$ cat config.mk
export PLATFORM = asap7
export DESIGN_NAME = watch_timekeeper
export DESIGN_NICKNAME = d
export VERILOG_FILES = /design/src/rtl/watch_pkg.sv /design/src/rtl/watch_tick_gen.sv /design/src/rtl/watch_timekeeper.sv
export SDC_FILE = /design/constraint.sdc
export NUM_CORES = 1
export LEC_CHECK = 0
export BUFFER_PORTS_ARGS = -buffer_cell BUFx4_ASAP7_75t_R
export CORE_UTILIZATION = 50
export CORNER = TC
export CTS_CLUSTER_DIAMETER = 50
export DETAILED_ROUTE_END_ITERATION = 7
export GPL_TIMING_DRIVEN = 0
export PLACE_DENSITY = 0.72
export SYNTH_ARGS = -nofsm -noshare
export SYNTH_HDL_FRONTEND = slang
export SYNTH_HIERARCHICAL = 1
export SYNTH_MINIMUM_KEEP_SIZE = 0
export SYNTH_SLANG_ARGS = --single-unit
$ cat constraint.sdc
# times in ps, capacitances in fF
create_clock -name clk -period 680 [get_ports clk]
set_input_delay 34 -clock clk [delete_from_list [all_inputs] [get_ports clk]]
set_output_delay 34 -clock clk [all_outputs]
set_load 5 [all_outputs]
$ cat src/rtl/watch_pkg.sv
// rtl/watch_pkg.sv - shared time-field constants and run-state enum for the watch
package watch_pkg;
  localparam int TW = 7;
  localparam logic [TW-1:0] SEC_MAX  = 7'd59;
  localparam logic [TW-1:0] MIN_MAX  = 7'd59;
  localparam logic [TW-1:0] HOUR_MAX = 7'd11;

  typedef enum logic {
    STOPPED = 1'b0,
    RUNNING = 1'b1
  } state_t;
endpackage

$ cat src/rtl/watch_tick_gen.sv
// rtl/watch_tick_gen.sv - 1 Hz prescaler, holds its count while disabled
module watch_tick_gen #(
  parameter int DIV = 50_000_000
) (
  input  logic clk,
  input  logic rst,
  input  logic en,
  input  logic clr,
  output logic tick
);
  localparam int PW = $clog2(DIV);
  localparam logic [PW-1:0] LAST = PW'(DIV - 1);

  logic [PW-1:0] r_pcnt;
  logic          w_last;

  assign w_last = (r_pcnt == LAST);
  assign tick   = en & w_last;

  always_ff @(posedge clk) begin
    if (rst) begin
      r_pcnt <= '0;
    end else if (clr) begin
      r_pcnt <= '0;
    end else if (en) begin
      r_pcnt <= w_last ? '0 : r_pcnt + 1'b1;
    end
  end
endmodule

$ cat src/rtl/watch_timekeeper.sv
// rtl/watch_timekeeper.sv - 12-hour running clock: preset load, run/stop FSM, sec/min/hour/ap cascade
module watch_timekeeper
  import watch_pkg::*;
#(
  parameter int DIV = 50_000_000
) (
  input  logic          clk,
  input  logic          rst,
  input  logic          run,
  input  logic          load,
  input  logic          ld_ap,
  input  logic [TW-1:0] ld_hour,
  input  logic [TW-1:0] ld_min,
  output logic          ap,
  output logic [TW-1:0] hour,
  output logic [TW-1:0] min,
  output logic [TW-1:0] sec,
  output logic          sec_tick,
  output logic          min_tick
);
  state_t        r_state;
  state_t        w_state_next;
  logic          w_en;
  logic          w_tick;
  logic [TW-1:0] w_ld_hour;
  logic [TW-1:0] w_ld_min;

  logic          r_ap;
  logic [TW-1:0] r_hour;
  logic [TW-1:0] r_min;
  logic [TW-1:0] r_sec;
  logic          r_sec_tick;
  logic          r_min_tick;

  always_ff @(posedge clk) begin
    if (rst) r_state <= STOPPED;
    else     r_state <= w_state_next;
  end

  always_comb begin
    w_state_next = r_state;
    case (r_state)
      STOPPED: if (run)  w_state_next = RUNNING;
      RUNNING: if (!run) w_state_next = STOPPED;
      default: w_state_next = STOPPED;
    endcase
  end

  // Enable from the state being entered so a newly raised run counts on the same edge.
  assign w_en = (w_state_next == RUNNING);

  watch_tick_gen #(.DIV(DIV)) u_tick_gen (
    .clk  (clk),
    .rst  (rst),
    .en   (w_en),
    .clr  (load),
    .tick (w_tick)
  );

  assign w_ld_hour = (ld_hour > HOUR_MAX) ? '0 : ld_hour;
  assign w_ld_min  = (ld_min  > MIN_MAX)  ? '0 : ld_min;

  always_ff @(posedge clk) begin
    if (rst) begin
      r_ap       <= 1'b0;
      r_hour     <= '0;
      r_min      <= '0;
      r_sec      <= '0;
      r_sec_tick <= 1'b0;
      r_min_tick <= 1'b0;
    end else if (load) begin
      r_ap       <= ld_ap;
      r_hour     <= w_ld_hour;
      r_min      <= w_ld_min;
      r_sec      <= '0;
      r_sec_tick <= 1'b0;
      r_min_tick <= 1'b0;
    end else if (w_tick) begin
      r_sec_tick <= 1'b1;
      if (r_sec == SEC_MAX) begin
        r_sec      <= '0;
        r_min_tick <= 1'b1;
        if (r_min == MIN_MAX) begin
          r_min <= '0;
          if (r_hour == HOUR_MAX) begin
            r_hour <= '0;
            r_ap   <= ~r_ap;
          end else begin
            r_hour <= r_hour + 1'b1;
          end
        end else begin
          r_min <= r_min + 1'b1;
        end
      end else begin
        r_sec      <= r_sec + 1'b1;
        r_min_tick <= 1'b0;
      end
    end else begin
      r_sec_tick <= 1'b0;
      r_min_tick <= 1'b0;
    end
  end

  assign ap       = r_ap;
  assign hour     = r_hour;
  assign min      = r_min;
  assign sec      = r_sec;
  assign sec_tick = r_sec_tick;
  assign min_tick = r_min_tick;
endmodule
# Word-level counts from Yosys, hierarchy flattened
# Index checks and enable logic that the tools add are counted.
# totals
ff_bits	50
output_inout_bits	24
wordCells	50
# op_classes
n_addsub	4
magnitude_cmp	2
eq_ne	4
mux	21
n_bitwise	3
n_reduce_logical	9
# ops
cell	count
7-bit 2-to-1 mux	12
26-bit by 1-bit adder with 26-bit output (second input constant)	1
26-bit equality test (second input constant)	1
26-bit 2-to-1 mux	1
7-bit by 1-bit adder with 7-bit output (second input constant)	3
7-bit by 6-bit equality test with 1-bit output (second input constant)	2
1-bit 2-to-1 mux	8
2-bit nonzero test	4
7-bit by 4-bit equality test with 1-bit output (second input constant)	1
7-bit by 4-bit > comparator with 1-bit output (second input constant)	1
7-bit by 6-bit > comparator with 1-bit output (second input constant)	1
4-bit AND reduction	1
3-bit AND reduction	1
3-bit OR reduction	1
1-bit NOT	2
2-bit AND reduction	1
2-bit OR reduction	1
1-bit AND	1

# Longest topological paths before layout
# Gate-level depths: netlist (run 1).
# logic_depth
depth_word	6
depth_mapped	11

# By module
# Netlist (run 1), hierarchy kept.
# modules_own_cells
module	n_inst	cells_each	area_per_inst_um2	seq_area_each_um2
watch_timekeeper	1	163	20.120	6.998
watch_tick_gen	1	143	19.231	7.582

# Worst setup path after synthesis (run 1)
# OpenSTA, ideal clock, no wires.
# synth_path
kind	reg2reg
start	register u_tick_gen.r_pcnt[1]
end	register r_min[2] (netlist: min[2])
setup_time_ps	20.7
arrival_ps	387.1
path_slack_ps	272.2
stages_incl_launch_ff	12
cell_sequence	DFFHQNx1 -> OR2x2 -> OR5x1 -> BUFx3 -> NOR2x1 -> AND2x2 -> INVx1 -> OR4x1 -> OA21x2 -> BUFx4f -> AO221x1 -> AOI21x1
# synth_via
elab_chain_cells	4
# synth_rtl
element	line_no	text
from (decl)	watch_tick_gen.sv:14	logic [PW-1:0] r_pcnt;
from (signal assigned)	watch_tick_gen.sv:26	r_pcnt <= w_last ? '0 : r_pcnt + 1'b1;
26-bit equality test	watch_tick_gen.sv:17	assign w_last = (r_pcnt == LAST);
1-bit AND	watch_tick_gen.sv:18	assign tick = en & w_last;
net w_tick	watch_timekeeper.sv:24	logic w_tick;
2-bit nonzero test (no source line)	--	
2-bit AND reduction (no source line)	--	
to (signal assigned)	watch_timekeeper.sv:74	r_min <= w_ld_min;
to (signal assigned)	watch_timekeeper.sv:92	r_min <= r_min + 1'b1;
to (decl)	watch_timekeeper.sv:30	logic [TW-1:0] r_min;
# The timed path passes the listed nets, and every way through them passes these cells.
# A chain may end at the register's enable or synchronous reset.

# Final worst setup path (run 1)
# Ends and elaborated chain as after synthesis.

==> results.md, run 1 <==
* Outcome: complete, no violations
* Leakage at between 40 and 50 nW
* Final setup vio count at 0
* IO buf count at between 40 and 50
* Routing usage on M3 at 0.1528
* Post-CTS setup buffer count at 0
* Io pins at 43
* Initial Utilization at 0.5174
* Final nets at roughly 380
* Final core occ at 0.6141
* Fin crit share at 0.6478
* CTS tree: built
* Total power at roughly 0.00016 W
* Footprint of the multi-input gates at roughly 22 sq um
* Die height at 10.87 um
* Maximum clock frequency at roughly 2300 MHz
* Worst-path clk slew at 45 ps
* Clock root buffer: BUFx2
* Busiest layer in global routing: M2
* DR iter-0 viols at just over 80
* Die X-Extent at approximately 11 um
* Initial DRT Pass Iterations at 4
* CTS sink cnt at 50
* Most used flip-flop cell after synthesis: DFFHQNx1
* Fillers at between 400 and 500
* Antenna cells at 0
* Via/cell ratio at 6.869
* Min cycle time layout at between 400 and 500 ps
* CTS Hold Bufs at 1
* PwrDens at roughly 3500 nW/um^2
* Most frequent cells in the layout: DFFHQNx1 (50), BUFx4 (42), INVx1 (36)
* Worst-skew pair later-pin latency at roughly 60 ps
* Mapped Cells at 306
* Seq/Total Area, Yosys at 0.3705
* WL/cell at approximately 1.7 um
* CTS Buf Count at 5
* GRT overflow at 0
* Arr. time, crit path at just under 500 ps
* Worst-case clock buffer depth at 2
* FF/Latch Area at ~15 sq um
* DRT Wirelength at 725 um
* Worst-Margin Slew at roughly 73 ps
* Min-Delay Path Class: in -> reg
* Vias at 2,892
* CTS resizes at 0
* Unrepaired setup endpoints after global routing: false
* Worst setup EP type: register
* Cell Rows at 32
* Layout cell share with drive strength beyond 1 at 0.3445
* Critical Path Fanout Max at 10
* Total GRT Usage at 0.07722
* Worst Path Required at 729 ps
* Total Neg Setup Slack at 0 ps
* Syn nets at between 300 and 400
* GRT M4 Usage at 0.02441
* Ys Warns at 33
* Crit path cell chain: OR2x2 > OR5x1 > BUFx3 > NOR2x1 > AND2x2 > INVx1 > OR4x1 > OA21x2 > BUFx4f > AO221x1 > AOI21x1
* Detailed Place HPWL at 563.7 um
* Dpl cell area at 45.50 sq um
* H-tree depth at 2
* M2 GRT Util at 0.1770
* Final Hold Fails at 0
* Core ar. at between 70 and 80 sq um
* Max IR drop VDD at around 1000 uV
* Post-route DRC at 0
* Largest net degree at the start of global routing at 16
* Clock Skews at a little over 6 ps
* Netlist cell types at 34
* MaxCap Viol Count at 0
* Syn Area/Cell at around 0.13 sq um
* Synthesized area at 39.35 sq um
* First-pass GRT wire length at 1220 um
* Critical path startpoint category: register
* Worst path slowest cell: DFFHQNx1
* Yosys reg bits at 50
* Vias in the first global route at ~2,700
* Delay-heaviest family, CP: simple AND/OR/NAND/NOR gates
* Final Instance Area at roughly 47 sq um
* Full die area at about 120 sq um
* Most common cell after layout, fill and taps aside: DFFHQNx1
* Slew HR at 0.7715
* Area grow syn2layout at 18.67%
* Critical path class: reg -> reg
* Final GP Congestion at around 0.55
* CP peak stage delay at approximately 70 ps
* Asr flop ratio synth at 0
* Slew Limit Fails at 0
* Final ANT Viol Nets at 0
* Worst path buffer plus inverter count at 3
[state kept, by name, summed over array words and instances, names as in the netlist]
signal and cells:
sec_tick 1, ap 1, u_tick_gen/r_pcnt 26, hour 7, sec 7, min 7, min_tick 1
[cell type report]
class	instances	area share
Multi-Input combinational cell	208	0.4761
Sequential cell	50	0.3122
Timing Repair Buffer	43	0.09335
Tap cell	64	0.03996
Inverter	37	0.03497
Clock buffer	8	0.02404
Buffer	11	0.01936
[worst reg2reg max path: stages, from the launching register on]
cell      delay, ps
DFFHQNx1         72
OR2x2            31
OR5x1            55
BUFx3            33
NOR2x1           29
AND2x2           34
INVx1            19
OR4x1            47
OA21x2           34
BUFx4f           26
AO221x1          39
AOI21x1          14
[cells in the mapped netlist, types with 3 or more instances]
master    count  area, sq um
DFFHQNx1     50        14.58
INVx1        36        1.575
OR4x1        23        2.347
AND2x2       20        1.750
AND3x1       19        1.662
OR3x1        18        1.575
NAND2x1      13        1.137
NOR2x1       13        1.137
OAI21x1      12        1.400
AO21x1       11       0.9623
XOR2x2       10        1.604
OR5x1         9        1.050
AND4x1        7       0.7144
OA21x2        7       0.7144
OR2x2         7       0.6124
AO32x1        6       0.6998
BUFx2         6       0.4374
AOI21x1       5       0.5832
OA211x2       5       0.5832
XNOR2x2       5       0.8019
BUFx3         4       0.3499
AOI221x1      3       0.6124
[power breakdown]
group          internal (W)  total (W)  switching, W
Clock             0.0000309  0.0000594     0.0000285
Combinational    0.00000694  0.0000146    0.00000766
Sequential        0.0000871  0.0000884    0.00000127
[per-layer routing]
| metal | wire, um | part of all wire |
|---|---|---|
| M7 | 0 | 0 |
| M6 | 0 | 0 |
| M5 | 20 | 0.028 |
| M4 | 59 | 0.081 |
| M3 | 356 | 0.49 |
| M2 | 289 | 0.40 |
[cell families (layout without fill, tap and decap cells)]
family	Yosys count	in the layout	share of synthesized area
simple gates	136	136	0.3272
buf+inv	48	99	0.06447
compound gates	56	56	0.1723
xor+xnor	16	16	0.06558
flops	50	50	0.3705
[stage by stage]
stage / hold WS (ps) / std cells / setup slack (ps)
floorplan: 44.84 / 306 / 272.2
global placement: 65.10 / 412 / 244.9
detailed placement: 66.24 / 412 / 242.9
CTS: 2.603 / 421 / 240.9
global route: 3.778 / 421 / 222.8
finish: 3.841 / 421 / 239.5
[worst paths after layout]
kind	startpoint	endpoint	slack [ps]	cells past startpoint
setup reg to reg	u_tick_gen/r_pcnt[1]$_SDFFE_PP0P_	min[2]$_SDFFE_PP0P_	240	11
hold / removal	ld_min[2]	min[2]$_SDFFE_PP0P_	4	3
setup / recovery	u_tick_gen/r_pcnt[1]$_SDFFE_PP0P_	min[2]$_SDFFE_PP0P_	240	11
hold reg to reg	min[3]$_SDFFE_PP0P_	min[3]$_SDFFE_PP0P_	66	1
Power figures use the tool's default switching activity.
==> inputs of run 2 (changes only) <==
--- a/config.mk
+++ b/config.mk
@@ -5,13 +5,14 @@
 export SDC_FILE = /design/constraint.sdc
 export NUM_CORES = 1
 export LEC_CHECK = 0
+export ABC_AREA = 1
 export BUFFER_PORTS_ARGS = -buffer_cell BUFx4_ASAP7_75t_R
 export CORE_UTILIZATION = 50
 export CORNER = TC
 export CTS_CLUSTER_DIAMETER = 50
 export DETAILED_ROUTE_END_ITERATION = 7
 export GPL_TIMING_DRIVEN = 0
-export PLACE_DENSITY = 0.72
+export PLACE_DENSITY = 0.71
 export SYNTH_ARGS = -nofsm -noshare
 export SYNTH_HDL_FRONTEND = slang
 export SYNTH_HIERARCHICAL = 1
==> constraint.sdc (replaced) <==
# times in ps, capacitances in fF
create_clock -name clk -period 460 [get_ports clk]
set_input_delay 23 -clock clk [delete_from_list [all_inputs] [get_ports clk]]
set_output_delay 23 -clock clk [all_outputs]
set_load 5 [all_outputs]
==> run 2 against run 1 <==
  * Utilization fell by 3.0 points
  * Critical path type unchanged
  * Highest routed layer unchanged
  * Die area increased by 26%
  * Largest cell class unchanged
  * Area after synthesis is 33% higher
==> results.md, run 2 <==
* Min Hold Slack at 3.715 ps (was 3.841 ps)
* Clock root buffer: BUFx2 (unchanged)
* Largest family of logic cells by synthesized area: simple AND/OR/NAND/NOR gates (unchanged)
* Syn nets at 463 (was 325)
* Unrepaired setup endpoints after global routing: false (unchanged)
* Asr flop ratio synth at 0 (unchanged)
* Initial DRT Pass Iterations at 3 (was 4)
* Most frequent cells in the layout: NOR2x1 (72), NAND2x1 (68), INVx1 (61) (was DFFHQNx1 (50), BUFx4 (42), INVx1 (36))
* Critical path class: reg -> reg (unchanged)
* Netlist cell types at 36 (was 34)
* Sw Pwr at 0.00006465 W (was 0.00003748 W)
* Die height at 12.22 um (was 10.87 um)
* Initial Utilization at 0.5147 (was 0.5174)
* Final Hold Fails at 0 (unchanged)
* Total GRT Usage at 0.07916 (was 0.07722)
* GRT overflow at 0 (unchanged)
* Adder-cell share of the synthesized area at 0 (unchanged)
* Vias at 3,567 (was 2,892)
* Xor-xnor portion of the synthesized cell area at 0.02458 (was 0.06558)
* Final setup vio count at 0 (unchanged)
* Final nets at 513 (was 375)
* Critical Path Fanout Max at 9 (was 10)
* Simple-Gate Fraction of Synth Area at 0.4464 (was 0.3272)
* CP startpoint: u_tick_gen/r_pcnt[24]$_SDFFE_PP0P_ (was u_tick_gen/r_pcnt[1]$_SDFFE_PP0P_)
* Most used flip-flop cell after synthesis: DFFHQNx1 (unchanged)
* Worst-case clock buffer depth at 2 (unchanged)
* Cell taking the most area after synthesis: DFFHQNx1 (unchanged)
* IO buf count at 41 (was 42)
* Critical Path End: hour[4]$_SDFFE_PP0P_ (was min[2]$_SDFFE_PP0P_)
* Worst-Margin Slew at 113.1 ps (was 73.13 ps)
* Final GP Congestion at 0.5467 (unchanged)
* Switching Fraction at 0.2881 (was 0.2307)
* WL/cell at 1.605 um (was 1.722 um)
* Reg-to-Reg End: hour[4]$_SDFFE_PP0P_ (was min[2]$_SDFFE_PP0P_)
* Clock Skews at 6.964 ps (was 6.127 ps)
* CTS Buf Count at 5 (unchanged)
* Syn Area/Cell at 0.1176 sq um (was 0.1286 sq um)
* Cell-internal power at 0.0001597 W (was 0.0001249 W)
* Cell Rows at 37 (was 32)
* Layout cell share with drive strength beyond 1 at 0.2667 (was 0.3445)
* Register-to-register setup slack at 67 ps (was 240 ps)
* Outcome: complete, no violations (unchanged)
* Clk pwr share at 0.262 (was 0.366)
* Vias in the first global route at 3,469 (was 2,692)
* First-pass GRT wire length at 1559 um (was 1220 um)
* Ys Warns at 33 (unchanged)
* Top reg by flops: u_tick_gen/r_pcnt (unchanged)
* Mapped Cells at 444 (was 306)
* Fin crit share at 0.8554 (was 0.6478)
* Largest net degree at the start of global routing at 15 (was 16)
* Core ar. at 101.4 sq um (was 76.05 sq um)
* Seq/Total Area, Yosys at 0.2793 (was 0.3705)
* Most numerous cell in the Yosys netlist: NOR2x1 (was DFFHQNx1)
* R2R depth at 11 (unchanged)
* Via/cell ratio at 6.269 (was 6.869)
* Worst-path clk slew at 49 ps (was 45 ps)
* H-tree depth at 2 (unchanged)
* Die X-Extent at 12.22 um (was 10.87 um)
* Seq pwr share at 0.584 (was 0.544)
* Io pins at 43 (unchanged)
* Arr. time, crit path at 437 ps (was 489 ps)
* Worst setup EP type: register (unchanged)
* Area grow syn2layout at 13.55% (was 18.67%)
* DR iter-0 viols at 44 (was 83)
* Critical path startpoint category: register (unchanged)
* Yosys reg bits at 50 (unchanged)
* Maximum clock frequency at 2542 MHz (was 2270 MHz)
* Total Neg Setup Slack at 0 ps (unchanged)
* Worst Path Required at 503 ps (was 729 ps)
* CTS sink cnt at 50 (unchanged)
* Max FFs per register at 26 (unchanged)
* CTS resizes at 0 (unchanged)
* Most common cell after layout, fill and taps aside: NOR2x1 (was DFFHQNx1)
* Slew HR at 0.6465 (was 0.7715)
* Slew Limit Fails at 0 (unchanged)
* Compound-Gate Fraction of Synth Area at 0.1704 (was 0.1723)
* Detailed Place HPWL at 737.4 um (was 563.7 um)
* Combinational power share at 0.154 (was 0.090)
* Max IR drop VDD at 1579 uV (was 1015 uV)
* Area share of the leading cell type in the synthesized netlist at 0.2793 (was 0.3705)
* Full die area at 149.3 sq um (was 118.2 sq um)
* Antenna cells at 0 (unchanged)
* Worst-skew pair later-pin latency at 60 ps (was 59 ps)
* Post-synth top cells: NOR2x1 (72), NAND2x1 (68), INVx1 (61) (was DFFHQNx1 (50), INVx1 (36), OR4x1 (23))
* DRT Wirelength at 913 um (was 725 um)
* Min-Delay Path Class: in -> reg (unchanged)
* MaxCap Viol Count at 0 (unchanged)
* PwrDens at 3786 nW/um^2 (was 3478 nW/um^2)
* Post-route DRC at 0 (unchanged)
* Reg2reg start: u_tick_gen/r_pcnt[24]$_SDFFE_PP0P_ (was u_tick_gen/r_pcnt[1]$_SDFFE_PP0P_)
* Synthesized area at 52.20 sq um (was 39.35 sq um)
* Min cycle time layout at 393.5 ps (was 440.5 ps)
* Synth top area cells: DFFHQNx1 (28%), NOR2x1 (12%), NAND2x1 (11%) (was DFFHQNx1 (37%), OR4x1 (6.0%), AND2x2 (4.4%))
* Leakage at 50.15 nW (was 44.09 nW)
* CTS tree: built (unchanged)
* Final ANT Viol Nets at 0 (unchanged)
run 2: cell count changes after synthesis, moves of 10 or more:
| cell | change |
|---|---|
| NOR3x1 | +10 |
| NAND3x1 | +15 |
| NOR2x1 | +59 |
| NAND2x1 | +55 |
| OR3x1 | -14 |
| AOI21x1 | +23 |
| INVx1 | +25 |
| OAI21x1 | +13 |
| OR4x1 | -19 |
run 2: worst max-delay path: stages (launching register included):
cell and delay [ps]:
DFFHQNx1 72, INVx1 29, OR4x1 43, OR4x2 44
NOR2x1 12, BUFx2 31, NAND3x1 17, OAI21x1 35
NAND2x2 38, INVx4 25, NAND2x1 15, AOI21x1 13
run 2: timing repair:
item,CTS,global route
hold buffers,2,0
endpoints found under the hold margin,3,0
setup buffers,0,0
run 2: power groups by stage:
stage / Clock (W) / Sequential, W / Combinational (W)
6_report: 0.0000587 / 0.000131 / 0.0000345
5_1_grt: 0.0000622 / 0.000131 / 0.0000362
4_1_cts: 0.0000596 / 0.000131 / 0.0000348
3_5_place_dp: 0 / 0.000137 / 0.0000345
3_3_place_gp: 0 / 0.000137 / 0.0000341
2_1_floorplan: 0 / 0.000137 / 0.0000249
run 2: cells by family after synthesis:
group | count (synthesis)
AOI/OAI and AO/OA | 78
DFF | 50
xor gates and xnor gates | 8
and+or+nand+nor | 230
buffers and inverters | 78
run 2: area by class of cell:
cell class                      instances  area [sq um]
Buffer                                 10        0.9477
Clock buffer                            7        0.5103
Clock inverter                          1       0.07290
Fill cell                             574         42.15
Inverter                               68         3.193
Multi-Input combinational cell        316         33.48
Sequential cell                        50         14.58
Tap cell                               74         2.158
Timing Repair Buffer                   43         4.330
run 2: how the worst min path moves through the flow:
stage / endpoint / slack, ps / startpoint / cells after the start
floorplan: min[0]$_SDFFE_PP0P_ / 45 / ld_min[0] / 4
global route: min[3]$_SDFFE_PP0P_ / 3 / ld_min[3] / 4
CTS: min[3]$_SDFFE_PP0P_ / 3 / ld_min[3] / 4
finish: min[3]$_SDFFE_PP0P_ / 4 / ld_min[3] / 4
global placement: sec[1]$_SDFFE_PP0P_ / 57 / sec[1]$_SDFFE_PP0P_ / 1
detailed placement: sec[1]$_SDFFE_PP0P_ / 58 / sec[1]$_SDFFE_PP0P_ / 1
run 2: per-layer routing:
metal,vias up,global-route usage,wire length (um)
M7,-,0,0
M1,1496,-,-
M3,119,0.1587,449
M2,1921,0.1827,380
M4,31,0.02379,58
M5,0,0.01990,24
M6,0,0,0
run 2: per-stage QoR:
| stage | util | worst slack [ps] | power [W] | cells | instance area, sq um |
|---|---|---|---|---|---|
| 2_1_floorplan | - | 109.5 | 0.0001618 | 444 | 52.20 |
| 3_3_place_gp | 0.5772 | 77.03 | 0.0001712 | 559 | 58.54 |
| 3_5_place_dp | 0.5772 | 73.05 | 0.0001716 | 559 | 58.54 |
| 4_1_cts | 0.5844 | 65.77 | 0.0002255 | 569 | 59.27 |
| 5_1_grt | 0.5844 | 52.94 | 0.0002298 | 569 | 59.27 |
| 6_report | 0.5844 | 66.54 | 0.0002244 | 569 | 59.27 |
==> inputs of run 3 (changes only) <==
--- a/config.mk
+++ b/config.mk
@@ -9,6 +9,7 @@
 export BUFFER_PORTS_ARGS = -buffer_cell BUFx4_ASAP7_75t_R
 export CORE_UTILIZATION = 50
 export CORNER = TC
+export CTS_BUF_LIST = BUFx16f_ASAP7_75t_R
 export CTS_CLUSTER_DIAMETER = 50
 export DETAILED_ROUTE_END_ITERATION = 7
 export GPL_TIMING_DRIVEN = 0
==> run 3 against run 2 <==
  * Utilization rose by 1.0 points
  * Routed wire length rose by 0.44%
  * Clock skew decreased by 4.3 ps
  * Cell count shrank 0.35%
  * Die area is the same
  * Register-to-register slack better by 9.5 ps
  * Clock power up 120%
  * Sequential power barely moved
  * Critical path depth unchanged
==> results.md, run 3 (synthesized netlist as in run 2, its figures left out) <==
* CTS Buf Count at 5 (unchanged)
* DR iter-0 viols at 72 (was 44)
* Slew HR at 0.6435 (was 0.6465)
* Worst-Margin Slew at 114.1 ps (was 113.1 ps)
* Worst Path Required at 488 ps (was 503 ps)
* Footprint of the multi-input gates at 33.48 sq um (unchanged)
* MaxCap Viol Count at 0 (unchanged)
* Final setup vio count at 0 (unchanged)
* CTS tree: built (unchanged)
* Busiest layer in global routing: M2 (unchanged)
* Clk pwr share at 0.430 (was 0.262)
* CTS sink cnt at 50 (unchanged)
* Maximum clock frequency at 2605 MHz (was 2542 MHz)
* Antenna cells at 0 (unchanged)
* Min cycle time layout at 383.9 ps (was 393.5 ps)
* Total Neg Setup Slack at 0 ps (unchanged)
* Layout cell share with drive strength beyond 1 at 0.2596 (was 0.2667)
* DP Cell Count at 559 (unchanged)
* Post-route DRC at 0 (unchanged)
* Final GP Congestion at 0.5467 (unchanged)
* Final ANT Viol Nets at 0 (unchanged)
* Final core occ at 0.5946 (was 0.5844)
* Sw Pwr at 0.00007242 W (was 0.00006465 W)
* Cell Rows at 37 (unchanged)
* Unrepaired setup endpoints after global routing: false (unchanged)
* Final Hold Fails at 0 (unchanged)
* Leakage at 52.14 nW (was 50.15 nW)
* Vias at 3,561 (was 3,567)
* H-tree depth at 2 (unchanged)
* Io pins at 43 (unchanged)
* Arr. time, crit path at 411 ps (was 437 ps)
* GRT M4 Usage at 0.02299 (was 0.02379)
* Largest net degree at the start of global routing at 15 (unchanged)
* Initial DRT Pass Iterations at 3 (unchanged)
* WL/cell at 1.617 um (was 1.605 um)
* CP peak stage delay at 63 ps (was 72 ps)
* Clock root buffer: BUFx16f (was BUFx2)
* Initial Utilization at 0.5147 (unchanged)
* FF/Latch Area at 14.58 sq um (unchanged)
* DRT Wirelength at 917 um (was 913 um)
* Post-CTS setup buffer count at 0 (unchanged)
* IO buf count at 41 (unchanged)
* Critical path startpoint category: register (unchanged)
* Core ar. at 101.4 sq um (unchanged)
* PwrDens at 4894 nW/um^2 (was 3786 nW/um^2)
* Min-Delay Path Class: in -> reg (unchanged)
* Switching Fraction at 0.2454 (was 0.2881)
* PnR worst setup slack at 76.07 ps (was 66.54 ps)
* CTS resizes at 0 (unchanged)
* CTS Hold Bufs at 0 (was 2)
* First-pass GRT wire length at 1567 um (was 1559 um)
* Seq pwr share at 0.453 (was 0.584)
* Most frequent cells in the layout: NOR2x1 (72), NAND2x1 (68), INVx1 (63) (was NOR2x1 (72), NAND2x1 (68), INVx1 (61))
* Via/cell ratio at 6.280 (was 6.269)
* Worst-skew pair later-pin latency at 42 ps (was 60 ps)
* Worst-case clock buffer depth at 2 (unchanged)
* Fin crit share at 0.8346 (was 0.8554)
* Vias in the first global route at 3,479 (was 3,469)
* Full die area at 149.3 sq um (unchanged)
* Area grow syn2layout at 15.53% (was 13.55%)
* Worst-path clk slew at 13 ps (was 49 ps)
* Fillers at 564 (was 574)
* Routing usage on M3 at 0.1587 (unchanged)
* Worst path slowest cell: DFFHQNx1 (unchanged)
* Max IR drop VDD at 2512 uV (was 1579 uV)
* Cell-internal power at 0.0002226 W (was 0.0001597 W)
* GRT overflow at 0 (unchanged)
* Clock Skews at 2.703 ps (was 6.964 ps)
* Max FFs per register at 26 (unchanged)
* Place WS at 73.05 ps (unchanged)
* Critical Path Fanout Max at 9 (unchanged)
* Combinational power share at 0.116 (was 0.154)
* Worst setup EP type: register (unchanged)
* Die height at 12.22 um (unchanged)
* Crit path cell chain: INVx1 > OR4x1 > OR4x2 > NOR2x1 > BUFx2 > NAND3x1 > OAI21x1 > NAND2x2 > INVx4 > NAND2x1 > AOI21x1 (unchanged)
* Detailed Place HPWL at 737.4 um (unchanged)
* Final nets at 511 (was 513)
* Total GRT Usage at 0.07997 (was 0.07916)
* Top reg by flops: u_tick_gen/r_pcnt (unchanged)
* Outcome: complete, no violations (unchanged)
* Post-Layout Cell Count at 567 (was 569)
* Most common cell after layout, fill and taps aside: NOR2x1 (unchanged)
* Critical path class: reg -> reg (unchanged)
* Slew Limit Fails at 0 (unchanged)
* M2 GRT Util at 0.1862 (was 0.1827)
* Die X-Extent at 12.22 um (unchanged)
-- run 3: cell types whose count changed in the layout (fill, tap and decap cells not counted), sizes merged --
| cell | delta |
|---|---|
| BUF | -4 |
| INV | +2 |
-- run 3: critical path, delay by kind of cell (launching register included) --
kind | cells | cell delay [ps]
buf+inv | 3 | 85
compound gates | 2 | 48
simple gates | 6 | 168
flops | 1 | 63
-- run 3: through the flow --
stage,power [W],area (sq um),hold slack [ps]
floorplan,0.0001618,52.20,44.87
global placement,0.0001712,58.54,57.28
detailed placement,0.0001716,58.54,58.20
CTS,0.0002960,60.30,23.67
global route,0.0003013,60.30,23.76
finish,0.0002951,60.30,23.92
-- run 3: path summary, 6_finish.rpt --
path / start / to / slack [ps] / cells past startpoint
max: u_tick_gen/r_pcnt[24]$_SDFFE_PP0P_ / hour[4]$_SDFFE_PP0P_ / 76 / 11
min: run / u_tick_gen/r_pcnt[1]$_SDFFE_PP0P_ / 24 / 3
max reg2reg: u_tick_gen/r_pcnt[24]$_SDFFE_PP0P_ / hour[4]$_SDFFE_PP0P_ / 76 / 11
min reg2reg: sec[1]$_SDFFE_PP0P_ / sec[1]$_SDFFE_PP0P_ / 58 / 1
-- run 3: cell type report --
type	count	area share
tap	74	0.03578
buffer	10	0.01572
inverter	68	0.05295
multi-input combinational	316	0.5551
sequential	50	0.2418
clock buffer	5	0.02660
timing repair buffer	41	0.06939
clock inverter	3	0.002660
-- run 3: power groups by stage --
stage          logic (W)  clock network, W  registers (W)
6_report       0.0000343          0.000127       0.000134
5_1_grt        0.0000359          0.000132       0.000134
4_1_cts        0.0000345          0.000128       0.000134
3_5_place_dp   0.0000345                 0       0.000137
3_3_place_gp   0.0000341                 0       0.000137
2_1_floorplan  0.0000249                 0       0.000137
-- run 3: per-layer routing --
layer | part of all wire | routed length (um) | vias to the layer above
M1 | - | - | 1492
M2 | 0.42 | 383 | 1917
M3 | 0.49 | 453 | 121
M4 | 0.061 | 56 | 31
M5 | 0.026 | 24 | 0
M6 | 0 | 0 | 0
M7 | 0 | 0 | -
